[config.mk]
export PLATFORM = ihp-sg13g2
export DESIGN_NAME = pmem_line_adapter
export DESIGN_NICKNAME = d
export VERILOG_FILES = /design/src/rtl/pmem_adapter_pkg.sv /design/src/rtl/pmem_line_buffer.sv /design/src/rtl/pmem_line_adapter.sv
export SDC_FILE = /design/constraint.sdc
export NUM_CORES = 1
export LEC_CHECK = 0
export ABC_AREA = 1
export BUFFER_PORTS_ARGS = -buffer_cell sg13g2_buf_2
export CORE_MARGIN = 20
export CORE_UTILIZATION = 45
export CTS_CLUSTER_SIZE = 4
export DETAILED_ROUTE_END_ITERATION = 8
export PLACE_DENSITY = 0.69
export SYNTH_ARGS = -nofsm -noshare
export SYNTH_HDL_FRONTEND = slang
export SYNTH_SLANG_ARGS = --single-unit
[constraint.sdc]
create_clock -name clk -period 1.2 [get_ports clk]
set_clock_uncertainty 0.05 [all_clocks]
set_input_delay 0.12 -clock clk [delete_from_list [all_inputs] [get_ports clk]]
set_output_delay 0.12 -clock clk [all_outputs]
set_load 0.05 [all_outputs]
[src/rtl/pmem_adapter_pkg.sv]
// pmem_adapter_pkg: shared state encoding and default geometry for the line adapter
package pmem_adapter_pkg;
  typedef enum logic [1:0] {IDLE, BEAT, BACKOFF, DONE} state_t;
  localparam int BEATS = 4;
  localparam int BEAT_BITS = $clog2(BEATS);
  localparam int WORD_BYTES = 4;
  localparam int LINE_OFFSET_BITS = $clog2(BEATS * WORD_BYTES);
endpackage

[src/rtl/pmem_line_buffer.sv]
// pmem_line_buffer: word-addressable line register with parallel load and flat view
module pmem_line_buffer #(
  parameter int WORD_WIDTH = 32,
  parameter int BEATS = 4,
  parameter int IDX_BITS = 2
) (
  input  logic                        clk,
  input  logic                        rst_n,
  input  logic                        load,
  input  logic [BEATS*WORD_WIDTH-1:0] load_line,
  input  logic                        store,
  input  logic [IDX_BITS-1:0]         idx,
  input  logic [WORD_WIDTH-1:0]       store_word,
  output logic [WORD_WIDTH-1:0]       word,
  output logic [BEATS*WORD_WIDTH-1:0] line
);
  logic [WORD_WIDTH-1:0] words [BEATS];
  // whole-line load wins over a single-word store
  always_ff @(posedge clk or negedge rst_n)
    if (!rst_n)
      for (int i = 0; i < BEATS; i++) words[i] <= '0;
    else if (load)
      for (int i = 0; i < BEATS; i++) words[i] <= load_line[i*WORD_WIDTH +: WORD_WIDTH];
    else if (store)
      words[idx] <= store_word;
  assign word = words[idx];
  for (genvar g = 0; g < BEATS; g++) begin : g_flat
    assign line[g*WORD_WIDTH +: WORD_WIDTH] = words[g];
  end
endmodule

[src/rtl/pmem_line_adapter.sv]
// pmem_line_adapter: splits one line-wide cache transaction into word beats on the memory bus
module pmem_line_adapter
  import pmem_adapter_pkg::*;
#(
  parameter int ADDR_WIDTH = 32,
  parameter int WORD_WIDTH = WORD_BYTES * 8,
  parameter int LINE_WIDTH = BEATS * WORD_WIDTH
) (
  input  logic                  clk,
  input  logic                  rst_n,
  input  logic                  cache_action_stb,
  input  logic                  cache_action_cyc,
  input  logic                  cache_write,
  input  logic [ADDR_WIDTH-1:0] cache_addr,
  input  logic [LINE_WIDTH-1:0] cache_wdata,
  output logic [LINE_WIDTH-1:0] cache_rdata,
  output logic                  cache_resp,
  output logic                  cache_retry,
  output logic                  mem_action_stb,
  output logic                  mem_action_cyc,
  output logic                  mem_write,
  output logic [ADDR_WIDTH-1:0] mem_addr,
  output logic [WORD_WIDTH-1:0] mem_wdata,
  input  logic [WORD_WIDTH-1:0] mem_rdata,
  input  logic                  mem_resp,
  input  logic                  mem_retry
);
  localparam int nbeats = LINE_WIDTH / WORD_WIDTH;
  localparam int bits = $clog2(nbeats);
  localparam int word_off = $clog2(WORD_WIDTH / 8);
  localparam logic [ADDR_WIDTH-1:0] off_mask = ADDR_WIDTH'(LINE_WIDTH / 8 - 1);
  state_t state, state_n;
  logic [bits-1:0] beat;
  logic [ADDR_WIDTH-1:0] base;
  logic wr, req, accept, beat_done, last;
  logic [LINE_WIDTH-1:0] line, fill_line;
  logic [WORD_WIDTH-1:0] word;
  assign req = cache_action_stb & cache_action_cyc;
  assign accept = (state == IDLE) & req;
  assign beat_done = (state == BEAT) & mem_resp;
  assign last = &beat;
  assign cache_retry = rst_n & req & ~cache_resp;
  assign mem_write = mem_action_stb & wr;
  assign mem_addr = mem_action_stb ? base + (ADDR_WIDTH'(beat) << word_off) : '0;
  assign mem_wdata = mem_action_stb ? word : '0;
  pmem_line_buffer #(.WORD_WIDTH(WORD_WIDTH), .BEATS(nbeats), .IDX_BITS(bits)) u_buf (
    .clk(clk),
    .rst_n(rst_n),
    .load(accept),
    .load_line(cache_wdata),
    .store(beat_done & ~wr),
    .idx(beat),
    .store_word(mem_rdata),
    .word(word),
    .line(line)
  );
  // state register
  always_ff @(posedge clk or negedge rst_n)
    if (!rst_n) state <= IDLE;
    else state <= state_n;
  // next state and bus control; a response outranks a simultaneous retry
  always_comb begin
    state_n = state;
    mem_action_stb = 1'b0;
    mem_action_cyc = 1'b0;
    cache_resp = 1'b0;
    case (state)
      IDLE: state_n = req ? BEAT : IDLE;
      BEAT: begin
        mem_action_stb = 1'b1;
        mem_action_cyc = 1'b1;
        state_n = mem_resp ? (last ? DONE : BEAT) : (mem_retry ? BACKOFF : BEAT);
      end
      BACKOFF: begin
        mem_action_cyc = 1'b1;
        state_n = BEAT;
      end
      default: begin
        cache_resp = 1'b1;
        state_n = IDLE;
      end
    endcase
  end
  // the last fill word bypasses the buffer so cache_rdata is complete while cache_resp is high
  always_comb begin
    fill_line = line;
    fill_line[beat*WORD_WIDTH +: WORD_WIDTH] = mem_rdata;
  end
  // request latch, beat counter (wraps to 0 after the last beat) and filled-line register
  always_ff @(posedge clk or negedge rst_n)
    if (!rst_n) begin
      base <= '0;
      wr <= 1'b0;
      beat <= '0;
      cache_rdata <= '0;
    end else begin
      if (accept) begin
        base <= cache_addr & ~off_mask;
        wr <= cache_write;
        beat <= '0;
      end
      if (beat_done) beat <= beat + 1'b1;
      if (beat_done && last && !wr) cache_rdata <= fill_line;
    end
endmodule

Word level (Yosys, flattened, before mapping)
Cells that the tools add are included. W data, S select, Z words.

Bits of input ports: 199. Register bits: 289.

Equality and inequality tests: 2. Reductions and logical operators: 10. Order comparisons: 2. Shift operators: 2. Add/sub/neg operators: 3. Bitwise operators: 9. Multiplexer cells: 21.

Operators by type and width (number): $bwmux W128 (2); $mux W128 (2); $mux W32 (5); $shift A32 B34 Y128 const A (1); $shiftx A32 B34 Y128 (1); $bmux W32 S2 (1); $demux W32 S2 (1); $neg A7 Y34 (1); $add A32 B4 Y32 (1); $mux W2 (5); $and A1 B1 Y1 (7); $pmux W2 S3 (1); $mux W1 (4); $reduce_bool A2 Y1 (2); $ge A3 B3 Y1 const B (1); $logic_and A1 B1 Y1 (3); $lt A3 B1 Y1 const B (1); $not A2 Y3 (1); $reduce_or A3 Y1 (1); $add A2 B1 Y2 const B (1); $eq A2 B1 Y1 const B (1); $eq A2 B2 Y1 const B (1); $logic_not A2 Y1 (1); $reduce_and A2 Y1 (1); other kinds (3) (3).

Depth between registers and ports, before layout
Gate-level depths: netlist of run 1.

Word-level depth: 8. Depth in mapped cells: 11.

By module
A second synthesis of run 1 with hierarchy kept.

Cell total of the unflattened synthesis: 2235. Area, all modules: 30253.9 µm².

By module, submodules not included: pmem_line_adapter (cells each 1046, area each 15462.3 µm², instances 1, sequential area each 7887.2 µm²); pmem_line_buffer (cells each 1189, area each 14791.6 µm², instances 1, sequential area each 6270.6 µm²).

Worst setup path before layout of run 1
No wires, ideal clock.

Path type: reg2out. From: register beat[0]. To: output port mem_wdata[22]. Slack: -21 ps. Arrival: 1051 ps. Required time: 1030 ps. Stages on the path, launching flop included: 8. Buffers on the path: 3. Cell sequence: dfrbpq_1 buf_4 inv_1 nor2_1 buf_4 buf_1 a22oi_1 a21oi_1.

Longest elaborated chain between the ends: 5.

Ends and longest elaborated chain: start: declaration (line pmem_line_adapter.sv:33) `logic [bits-1:0] beat;`; start signal: assignment (line pmem_line_adapter.sv:102) `if (beat_done) beat <= beat + 1'b1;`; $not A2 Y3 (not written as such) (line pmem_line_buffer.sv:26) `assign word = words[idx];`; $bmux W32 S2 (line pmem_line_buffer.sv:26); $mux W32 (not written as such) (2 in a row) (line pmem_line_buffer.sv:26); $mux W32 (line pmem_line_adapter.sv:45) `assign mem_wdata = mem_action_stb ? word : '0;`; end: declaration (line pmem_line_adapter.sv:23) `output logic [WORD_WIDTH-1:0] mem_wdata,`.

No other way between the ends. The select of a mux whose other input is x is not followed.

Worst setup path in the final report of run 1
From: register beat[1]. To: register beat[1].

Longest elaborated chain between the ends: 2.

Ends and longest elaborated chain (line): $add A2 B1 Y2 (pmem_line_adapter.sv:102); $mux W2 (pmem_line_adapter.sv:102).

No other way between the ends. A chain may end at the register's enable or synchronous reset.

==> impl_metrics.ini, run 1 <==
[route]
wl_per_cell_um = 36.3
ant_nets = 0
num_vias = 19000
via_per_inst = 6.55
drtIter0Drc = 1608
route.detailed.drc = 0
firstDrtPassIters = 7
routed_wl_mm = 105

[sta]
final_hold_viol_count = 0
slew_violations = 0
min_period_over_period = 1.31
finalSetupViolCount = 349
finalWorstSetupSlack_ps = -369
slew-limit-headroom = 0.884
rsz0062_at_grt = true
hold_slack_ps = 42.3
tightest_slew_ps = 291
drv_fanout = 1
min_period_ps = 1570
fmax_mhz = 637

[floorplanning]
tap_cells = 0
rows = 65
die_w_um = 292
core_area_um2 = 61700
die_h_um = 292
initial_utilization = 0.462
die_area_um2 = 85100
pin_count = 396

[global_route]
grt_pass1_vias = 18100
overflow = 0
grt_max_degree = 17
grt_pass1_wl_mm = 147
grt_use_total = 0.152
antenna_found_initial = 0

[yosys]
synth_seq_cells = 289
synth_xor_area_frac = 0
synth_mux_area_frac = 0.0178
synth.distinct_cells = 23
yosysSeqAreaShare = 0.497
synth_warnings = 1
yosys.area_share.simple = 0.296
synth_comb_area_leader = simple AND/OR/NAND/NOR gates
syn_area_um2 = 28500
synth_compound_area_frac = 0.107
syn_inst = 1936
syn_avg_cell_area_um2 = 14.7

[layout]
syn2layout_area_growth_pct = 69.0
drive_above_1_share = 0.384
final_common_cell = nand2_1
final_cell_mix = nand2_1, buf_2, dfrbpq_1
num_antenna_cells = 0
fin_nets = 3095
fillCellCount = 2207

[setup_path]
crit_chain = inv_2 > nor2_2 > buf_1 > buf_1 > buf_1 > buf_1 > buf_1 > buf_1 > buf_1 > buf_1 > buf_1 > buf_1 > buf_1 > buf_1 > o21ai_1 > o21ai_1
start_kind = flop
critPathMaxStageDelay_ps = 200
arrival_ps = 1770
cp_data_required_time_ps = 1400
crit_family = buffers and inverters
cpMaxStageDelayCell = dfrbpq_2
crit_type = reg2reg
path_common_cell = buf_1
critPathBufInv = 13
endpoint_kind = flop
cp_max_fo = 3

[pwr]
leakage_nw = 1470
p_per_area_nw_per_um2 = 1210
irDropWorstVdd_uv = 30700

[status]
outcome = finished with violations
violations = fanout limit, setup timing

[clocking]
path_clk_slew_ps = 20
cts_buffers = 90
root_buffer = buf_8
cts_tree = done
clk_path_buf_depth = 3
htreeDepth = 4
clk_latency_ps = 400
clock_sinks = 289

[placement]
gp_congestion = 0.609
port_buffers = 389
hpwl_mm = 69.0
post-place-ws_ps = -101

[min_path]
hp-class = in2reg

[flow_run]
maxCapViolations = 0
[cell type report]
class | instances | area, um^2 | share of cell area
Clock buffer | 97 | 4380 | 0.0909
Clock inverter | 2 | 12.7 | 0.000264
Inverter | 44 | 294 | 0.00610
Multi-Input combinational cell | 1437 | 13100 | 0.272
Sequential cell | 289 | 14200 | 0.294
Tie cell | 2 | 14.5 | 0.000301
Timing Repair Buffer | 1032 | 16200 | 0.337
[flip-flops by register name, summed over array words and instances (netlist names)]
signal,cells
state,2
beat,2
cache_rdata,128
base,28
wr,1
u_buf.line,128
[synth_stat cells]
cell type | n | area [um^2]
buf_16 | 1 | 45.4
o21ai_1 | 130 | 1180
inv_1 | 40 | 218
buf_8 | 36 | 849
nor2b_1 | 28 | 254
inv_4 | 3 | 32.7
buf_1 | 51 | 370
a21oi_1 | 131 | 1190
nor2_2 | 1 | 10.9
nand2_1 | 652 | 4730
mux2_1 | 28 | 508
and3_1 | 1 | 12.7
nand3_1 | 258 | 2340
a22oi_1 | 64 | 694
buf_2 | 56 | 508
nand2_2 | 5 | 54.4
tielo | 1 | 7.26
buf_4 | 21 | 305
nor2b_2 | 1 | 12.7
nand2b_1 | 2 | 18.1
dfrbpq_1 | 289 | 14200
inv_2 | 1 | 7.26
nor2_1 | 136 | 987
[where the power goes]
group          switching (W)  total (W)  internal, W
sequential           0.00176     0.0199       0.0181
combinational         0.0122     0.0225       0.0103
clock                0.00427     0.0159       0.0116
[cells by family (layout without fill, tap and decap cells)]
family	count (synthesis)	after routing
buf+inv	209	1175
other cells	1	2
simple gates	1084	1084
compound gates	325	325
flops	289	289
mux	28	28
[layer usage]
| metal | global-route usage | vias up | wire length (um) |
|---|---|---|---|
| Metal1 | - | 8603 | - |
| Metal2 | 0.401 | 9160 | 53900 |
| Metal3 | 0.208 | 1239 | 40400 |
| Metal4 | 0.0238 | 12 | 11000 |
| Metal5 | 0 | - | 45 |
[worst paths after layout]
path                                           endpoint  cells past startpoint                         from  slack, ps
hold / removal             cache_rdata[117]$_DFFE_PN0P_                      3                mem_rdata[21]         40
max in group asynchronous    u_buf.line[70]$_DFFE_PN0P_                      5                        rst_n        490
setup reg to reg                    beat[1]$_DFFE_PN0P_                     16          beat[1]$_DFFE_PN0P_       -370
setup / recovery                    beat[1]$_DFFE_PN0P_                     16          beat[1]$_DFFE_PN0P_       -370
min in group asynchronous   cache_rdata[11]$_DFFE_PN0P_                      2                        rst_n         70
hold reg to reg             cache_rdata[46]$_DFFE_PN0P_                      2  cache_rdata[46]$_DFFE_PN0P_        230
[what timing repair did]
| item | 4_1_cts | 5_1_grt |
|---|---|---|
| pin swaps | 152 | 80 |
| setup buffers | 58 | 44 |
| resized for setup | 473 | 260 |
| hold buffers | 176 | 0 |
| endpoints found under the setup margin | 302 | 346 |
| hold endpoints to repair | 176 | 0 |
[worst min-delay path, stage by stage]
cell and delay (ps):
buf_2 60, inv_1 160, o21ai_1 110
[per-stage QoR]
step | instances | setup TNS, ps | total power, W | cell area [um^2] | utilization
after floorplan | 1937 | 0 | 0.0290 | 28700 | -
after global placement | 2557 | -1310 | 0.0352 | 34900 | 0.566
after detailed placement | 2559 | -3640 | 0.0356 | 34900 | 0.567
after CTS | 2870 | -31910 | 0.0556 | 46400 | 0.753
after global routing | 2903 | -77230 | 0.0600 | 48200 | 0.781
final | 2903 | -54710 | 0.0583 | 48200 | 0.781
Power figures use the tool's default switching activity.
==> run 2, diff against run 1 <==
Settings changed: CORE_MARGIN 20 to 30, PLACE_DENSITY 0.69 to unset, PLACE_DENSITY_LB_ADDON set to 0.25, SKIP_LAST_GASP set to 1.
==> run 2 against run 1 <==
Compared with the run above:
- the flow still finishes with violations (fanout limit, setup timing)
- die area is 14% higher
- worst hold slack got worse by 8.1 ps
- power shrank 0.86%
- cell count barely moved
- via count grew 0.57%
- global-route usage decreased by 2.4 points
- critical endpoint is now mem_wdata[10]
- highest routed layer unchanged
==> impl_metrics.ini, run 2 (synthesized netlist as in run 1, its figures left out) <==
[layout]
final_area_um2 = 49000
final_cell_mix = nand2_1, buf_2, dfrbpq_1
fin_nets = 3096
syn2layout_area_growth_pct = 71.9
final_common_cell = nand2_1
num_antenna_cells = 0
drive_above_1_share = 0.415
final_cells = 2904
utilization = 0.782

[clocking]
htreeDepth = 4
path_clk_slew_ps = 20
cts_tree = done
clock_sinks = 289
cts_buffers = 90
root_buffer = buf_8
clk_latency_ps = 400
clk_path_buf_depth = 3

[pwr]
p_sw_w = 0.0184
power_frac_clock = 0.277
p_seq_frac = 0.343
p_per_area_nw_per_um2 = 1180
switching_share = 0.318
p_int_w = 0.0394
leakage_nw = 1520
irDropWorstVdd_uv = 55200
power_frac_comb = 0.380

[floorplanning]
die_w_um = 312
rows = 66
die_area_um2 = 97100
initial_utilization = 0.455
pin_count = 396
tap_cells = 0
die_h_um = 312
core_area_um2 = 62600

[global_route]
antenna_found_initial = 0
gr-usage-metal3 = 0.182
grt_pass1_wl_mm = 141
groute.layer.metal2.usage = 0.333
overflow = 0
grt_pass1_vias = 17500
grt_max_degree = 17
metal4_usage = 0.0163
grt_use_total = 0.129
busiest_layer = Metal2

[setup_path]
cp_max_fo = 8
timing.rr.start = beat[1]$_DFFE_PN0P_
startpoint = beat[0]$_DFFE_PN0P_
endpoint_kind = primary output
crit_type = reg2out
start_kind = flop
arrival_ps = 1360
crit_chain = nand2_1 > inv_4 > buf_8 > buf_8 > a22oi_1 > a21oi_2 > buf_8
reg2reg_setup_slack_ps = -200
rr_endpoint = u_buf.line[78]$_DFFE_PN0P_
r2r_cells = 13
cpMaxStageDelayCell = dfrbpq_2
crit_end = mem_wdata[10]
path_common_cell = buf_8
critPathMaxStageDelay_ps = 220
cp_data_required_time_ps = 1030

[route]
via_per_inst = 6.59
ant_nets = 0
routed_wl_mm = 109
num_vias = 19100
wl_metal3_mm = 41.4
drtIter0Drc = 1726
routedLengthmetal2_mm = 56.3
route.detailed.drc = 0
wl_metal4_mm = 11.7
firstDrtPassIters = 4
wl_per_cell_um = 37.7

[sta]
min_period_ps = 1530
tightest_slew_ps = 293
final_hold_viol_count = 0
min_period_over_period = 1.28
fmax_mhz = 653
rsz0062_at_grt = true
slew_violations = 0
finalSetupViolCount = 291
drv_fanout = 1
finalWorstSetupSlack_ps = -331
slew-limit-headroom = 0.883

[flow_run]
maxCapViolations = 0

[placement]
post-place-ws_ps = -66.1
port_buffers = 389
dp_cells = 2555
gp_congestion = 0.588
hpwl_mm = 71.3
placed_cell_area_um2 = 34700

[min_path]
hold_start = mem_rdata[11]
hp-class = in2reg

[status]
outcome = finished with violations
violations = fanout limit, setup timing
run 2: cell types whose count changed in the layout (fill, tap and decap cells not counted), moves of 17 or more:
cell,delta
buf_16,+19
nand2_1,-128
nand2_2,+128
nor2_1,+42
buf_8,-17
nor2_2,-42
run 2: repair_timing:
action,4_1_cts,5_1_grt
setup buffers,17,53
setup endpoints to repair,266,343
pin swaps,31,139
endpoints found under the hold margin,183,0
hold buffers,184,0
gates resized for setup,255,626
run 2: worst max-delay path: cells and delay by family, from the launching register on:
kind            cells  cell delay, ps
compound gates      2             230
simple gates        1             120
flops               1             220
buf+inv             4             390
run 2: routing by layer:
metal / part of all wire / vias to the layer above
Metal1: - / 8611
Metal2: 0.51 / 9190
Metal3: 0.38 / 1297
Metal4: 0.11 / 25
Metal5: 0.00090 / -
run 2: worst min-delay path by stage:
stage	end	slack, ps	cells past startpoint
floorplan	base[10]$_DFFE_PN0P_	170	0
global placement	cache_rdata[58]$_DFFE_PN0P_	230	2
detailed placement	cache_rdata[27]$_DFFE_PN0P_	230	2
CTS	cache_rdata[117]$_DFFE_PN0P_	2	3
global route	cache_rdata[107]$_DFFE_PN0P_	30	3
finish	cache_rdata[107]$_DFFE_PN0P_	30	3
run 2: final cells by class:
cell class	count	area, um^2
flip-flops and latches	289	14200
clock inverters	2	12.7
clock buffers	97	4380
repair buffers	1033	16700
inverters	44	276
multi-input cells	1437	13400
fillers	2132	13700
tie cells	2	14.5
run 2: through the flow:
stage | hold slack, ps | power [W] | setup TNS, ps
2_1_floorplan | 167 | 0.0290 | 0
3_3_place_gp | 226 | 0.0351 | -1960
3_5_place_dp | 229 | 0.0354 | -3840
4_1_cts | 2.02 | 0.0538 | -20420
5_1_grt | 25.6 | 0.0595 | -45880
6_report | 34.2 | 0.0578 | -27250
run 2: power by group through the flow:
stage | sequential (W) | combinational (W) | clock (W)
global route | 0.0200 | 0.0231 | 0.0164
detailed placement | 0.0196 | 0.0159 | 0
CTS | 0.0195 | 0.0184 | 0.0159
floorplan | 0.0215 | 0.00756 | 0
finish | 0.0198 | 0.0220 | 0.0160
global placement | 0.0195 | 0.0156 | 0
==> run 3, diff against run 2 <==
Settings changed: CTS_BUF_LIST set to sg13g2_buf_4 sg13g2_buf_8 sg13g2_buf_16, CTS_CLUSTER_SIZE 4 to unset, PLACE_DENSITY_LB_ADDON 0.25 to 0.15.
==> run 3 against run 2 <==
Compared with the run above:
- the run ends with setup timing unresolved
- critical path depth unchanged
- worst hold slack got worse by 6.7 ps
- cell count is 5.8% lower
- critical path type unchanged
- global-route usage shrank 1.3 points
- non-clock buffer count fell by 119
- via count shrank 11%
- cell area shrank 10%
- utilization is 7.9 points lower
==> impl_metrics.ini, run 3 (synthesized netlist as in run 1, its figures left out) <==
[route]
wl_metal3_mm = 39.2
ant_nets = 0
route.detailed.drc = 0
via_per_inst = 6.21
wl_per_cell_um = 34.7
firstDrtPassIters = 5
drtIter0Drc = 1228
routed_wl_mm = 94.9
num_vias = 17000
wl_metal4_mm = 4.90
routedLengthmetal2_mm = 50.7

[setup_path]
cp_max_fo = 8
arrival_ps = 1280
cp_data_required_time_ps = 1030
start_kind = flop
crit_type = reg2out
endpoint_kind = primary output

[status]
outcome = finished with violations
violations = setup timing

[layout]
final_cell_mix = nand2_1, buf_2, dfrbpq_1
num_antenna_cells = 0
drive_above_1_share = 0.393
syn2layout_area_growth_pct = 54.4
final_cells = 2737
final_common_cell = nand2_1
utilization = 0.703
fin_nets = 2933

[floorplanning]
pin_count = 396
die_area_um2 = 97100
rows = 66
tap_cells = 0
die_h_um = 312
die_w_um = 312
initial_utilization = 0.455
core_area_um2 = 62600

[sta]
finalWorstSetupSlack_ps = -250
finalSetupViolCount = 283
rsz0062_at_grt = true
slew-limit-headroom = 0.894
final_hold_viol_count = 0
fmax_mhz = 690
hold_slack_ps = 27.6
drv_fanout = 0
tns_ps = -20930
min_period_over_period = 1.21
min_period_ps = 1450
slew_violations = 0
tightest_slew_ps = 265

[placement]
hpwl_mm = 71.7
gp_congestion = 0.611
dp_cells = 2547
port_buffers = 389

[global_route]
overflow = 0
grt_pass1_vias = 16200
grt_max_degree = 9
grt_pass1_wl_mm = 128
grt_use_total = 0.116
antenna_found_initial = 0

[clocking]
cts_tree = done
clk_path_buf_depth = 3
path_clk_slew_ps = 30
htreeDepth = 3
root_buffer = buf_8
cts_buffers = 46
clock_sinks = 289
clk_latency_ps = 310

[pwr]
p_total_w = 0.0496
leakage_nw = 1640
p_per_area_nw_per_um2 = 1130
irDropWorstVdd_uv = 49600

[min_path]
hp-class = in2reg

[flow_run]
maxCapViolations = 0
## run 3: worst paths after layout
| path | startpoint | end | slack, ps | depth (start not counted) |
|---|---|---|---|---|
| worst max-delay path | beat[1]$_DFFE_PN0P_ | mem_wdata[15] | -250 | 7 |
| worst min-delay path | cache_wdata[113] | u_buf.line[113]$_DFFE_PN0P_ | 30 | 5 |
| worst max register to register | state[0]$_DFF_PN0_ | cache_rdata[28]$_DFFE_PN0P_ | -130 | 9 |
| worst min register to register | cache_rdata[83]$_DFFE_PN0P_ | cache_rdata[83]$_DFFE_PN0P_ | 230 | 2 |
| max in group asynchronous | rst_n | u_buf.line[62]$_DFFE_PN0P_ | 260 | 4 |
| min in group asynchronous | rst_n | cache_rdata[7]$_DFFE_PN0P_ | 350 | 2 |
## run 3: per-layer routing
metal | GRT usage | share of wire
Metal5 | 0 | 0.0011
Metal3 | 0.180 | 0.41
Metal2 | 0.293 | 0.53
Metal4 | 0.00340 | 0.052
## run 3: what timing repair did
item                                    4_1_cts  5_1_grt
cloned                                        0        0
resized for setup                           218      517
endpoints found under the setup margin      150      341
hold buffers                                 56        0
hold endpoints to repair                     55        0
setup buffers                                12       75
pin swaps                                    37      153
## run 3: per-stage QoR
| stage | area (um^2) | setup slack, ps |
|---|---|---|
| CTS | 39300 | -283 |
| global placement | 34800 | -49.9 |
| floorplan | 28700 | 24.8 |
| global route | 44000 | -350 |
| detailed placement | 34800 | -193 |
| finish | 44000 | -250 |
## run 3: critical path, stage by stage, from the launching register on
cell and delay (ps):
dfrbpq_2 200, inv_2 40, nor2_2 40, buf_8 90, buf_16 80, a22oi_1 220, a21oi_2 160, buf_8 130
## run 3: final cells by class
cell class	count	area [um^2]
clock buffers	50	2070
clock inverters	1	5.44
fillers	2803	18600
inverters	44	278
multi-input cells	1437	13100
flip-flops and latches	289	14200
tie cells	2	14.5
repair buffers	914	14400
## run 3: where the power goes
part | total (W) | internal (W) | switching [W]
Combinational | 0.0214 | 0.00966 | 0.0117
Sequential | 0.0196 | 0.0181 | 0.00155
Clock | 0.00853 | 0.00550 | 0.00303
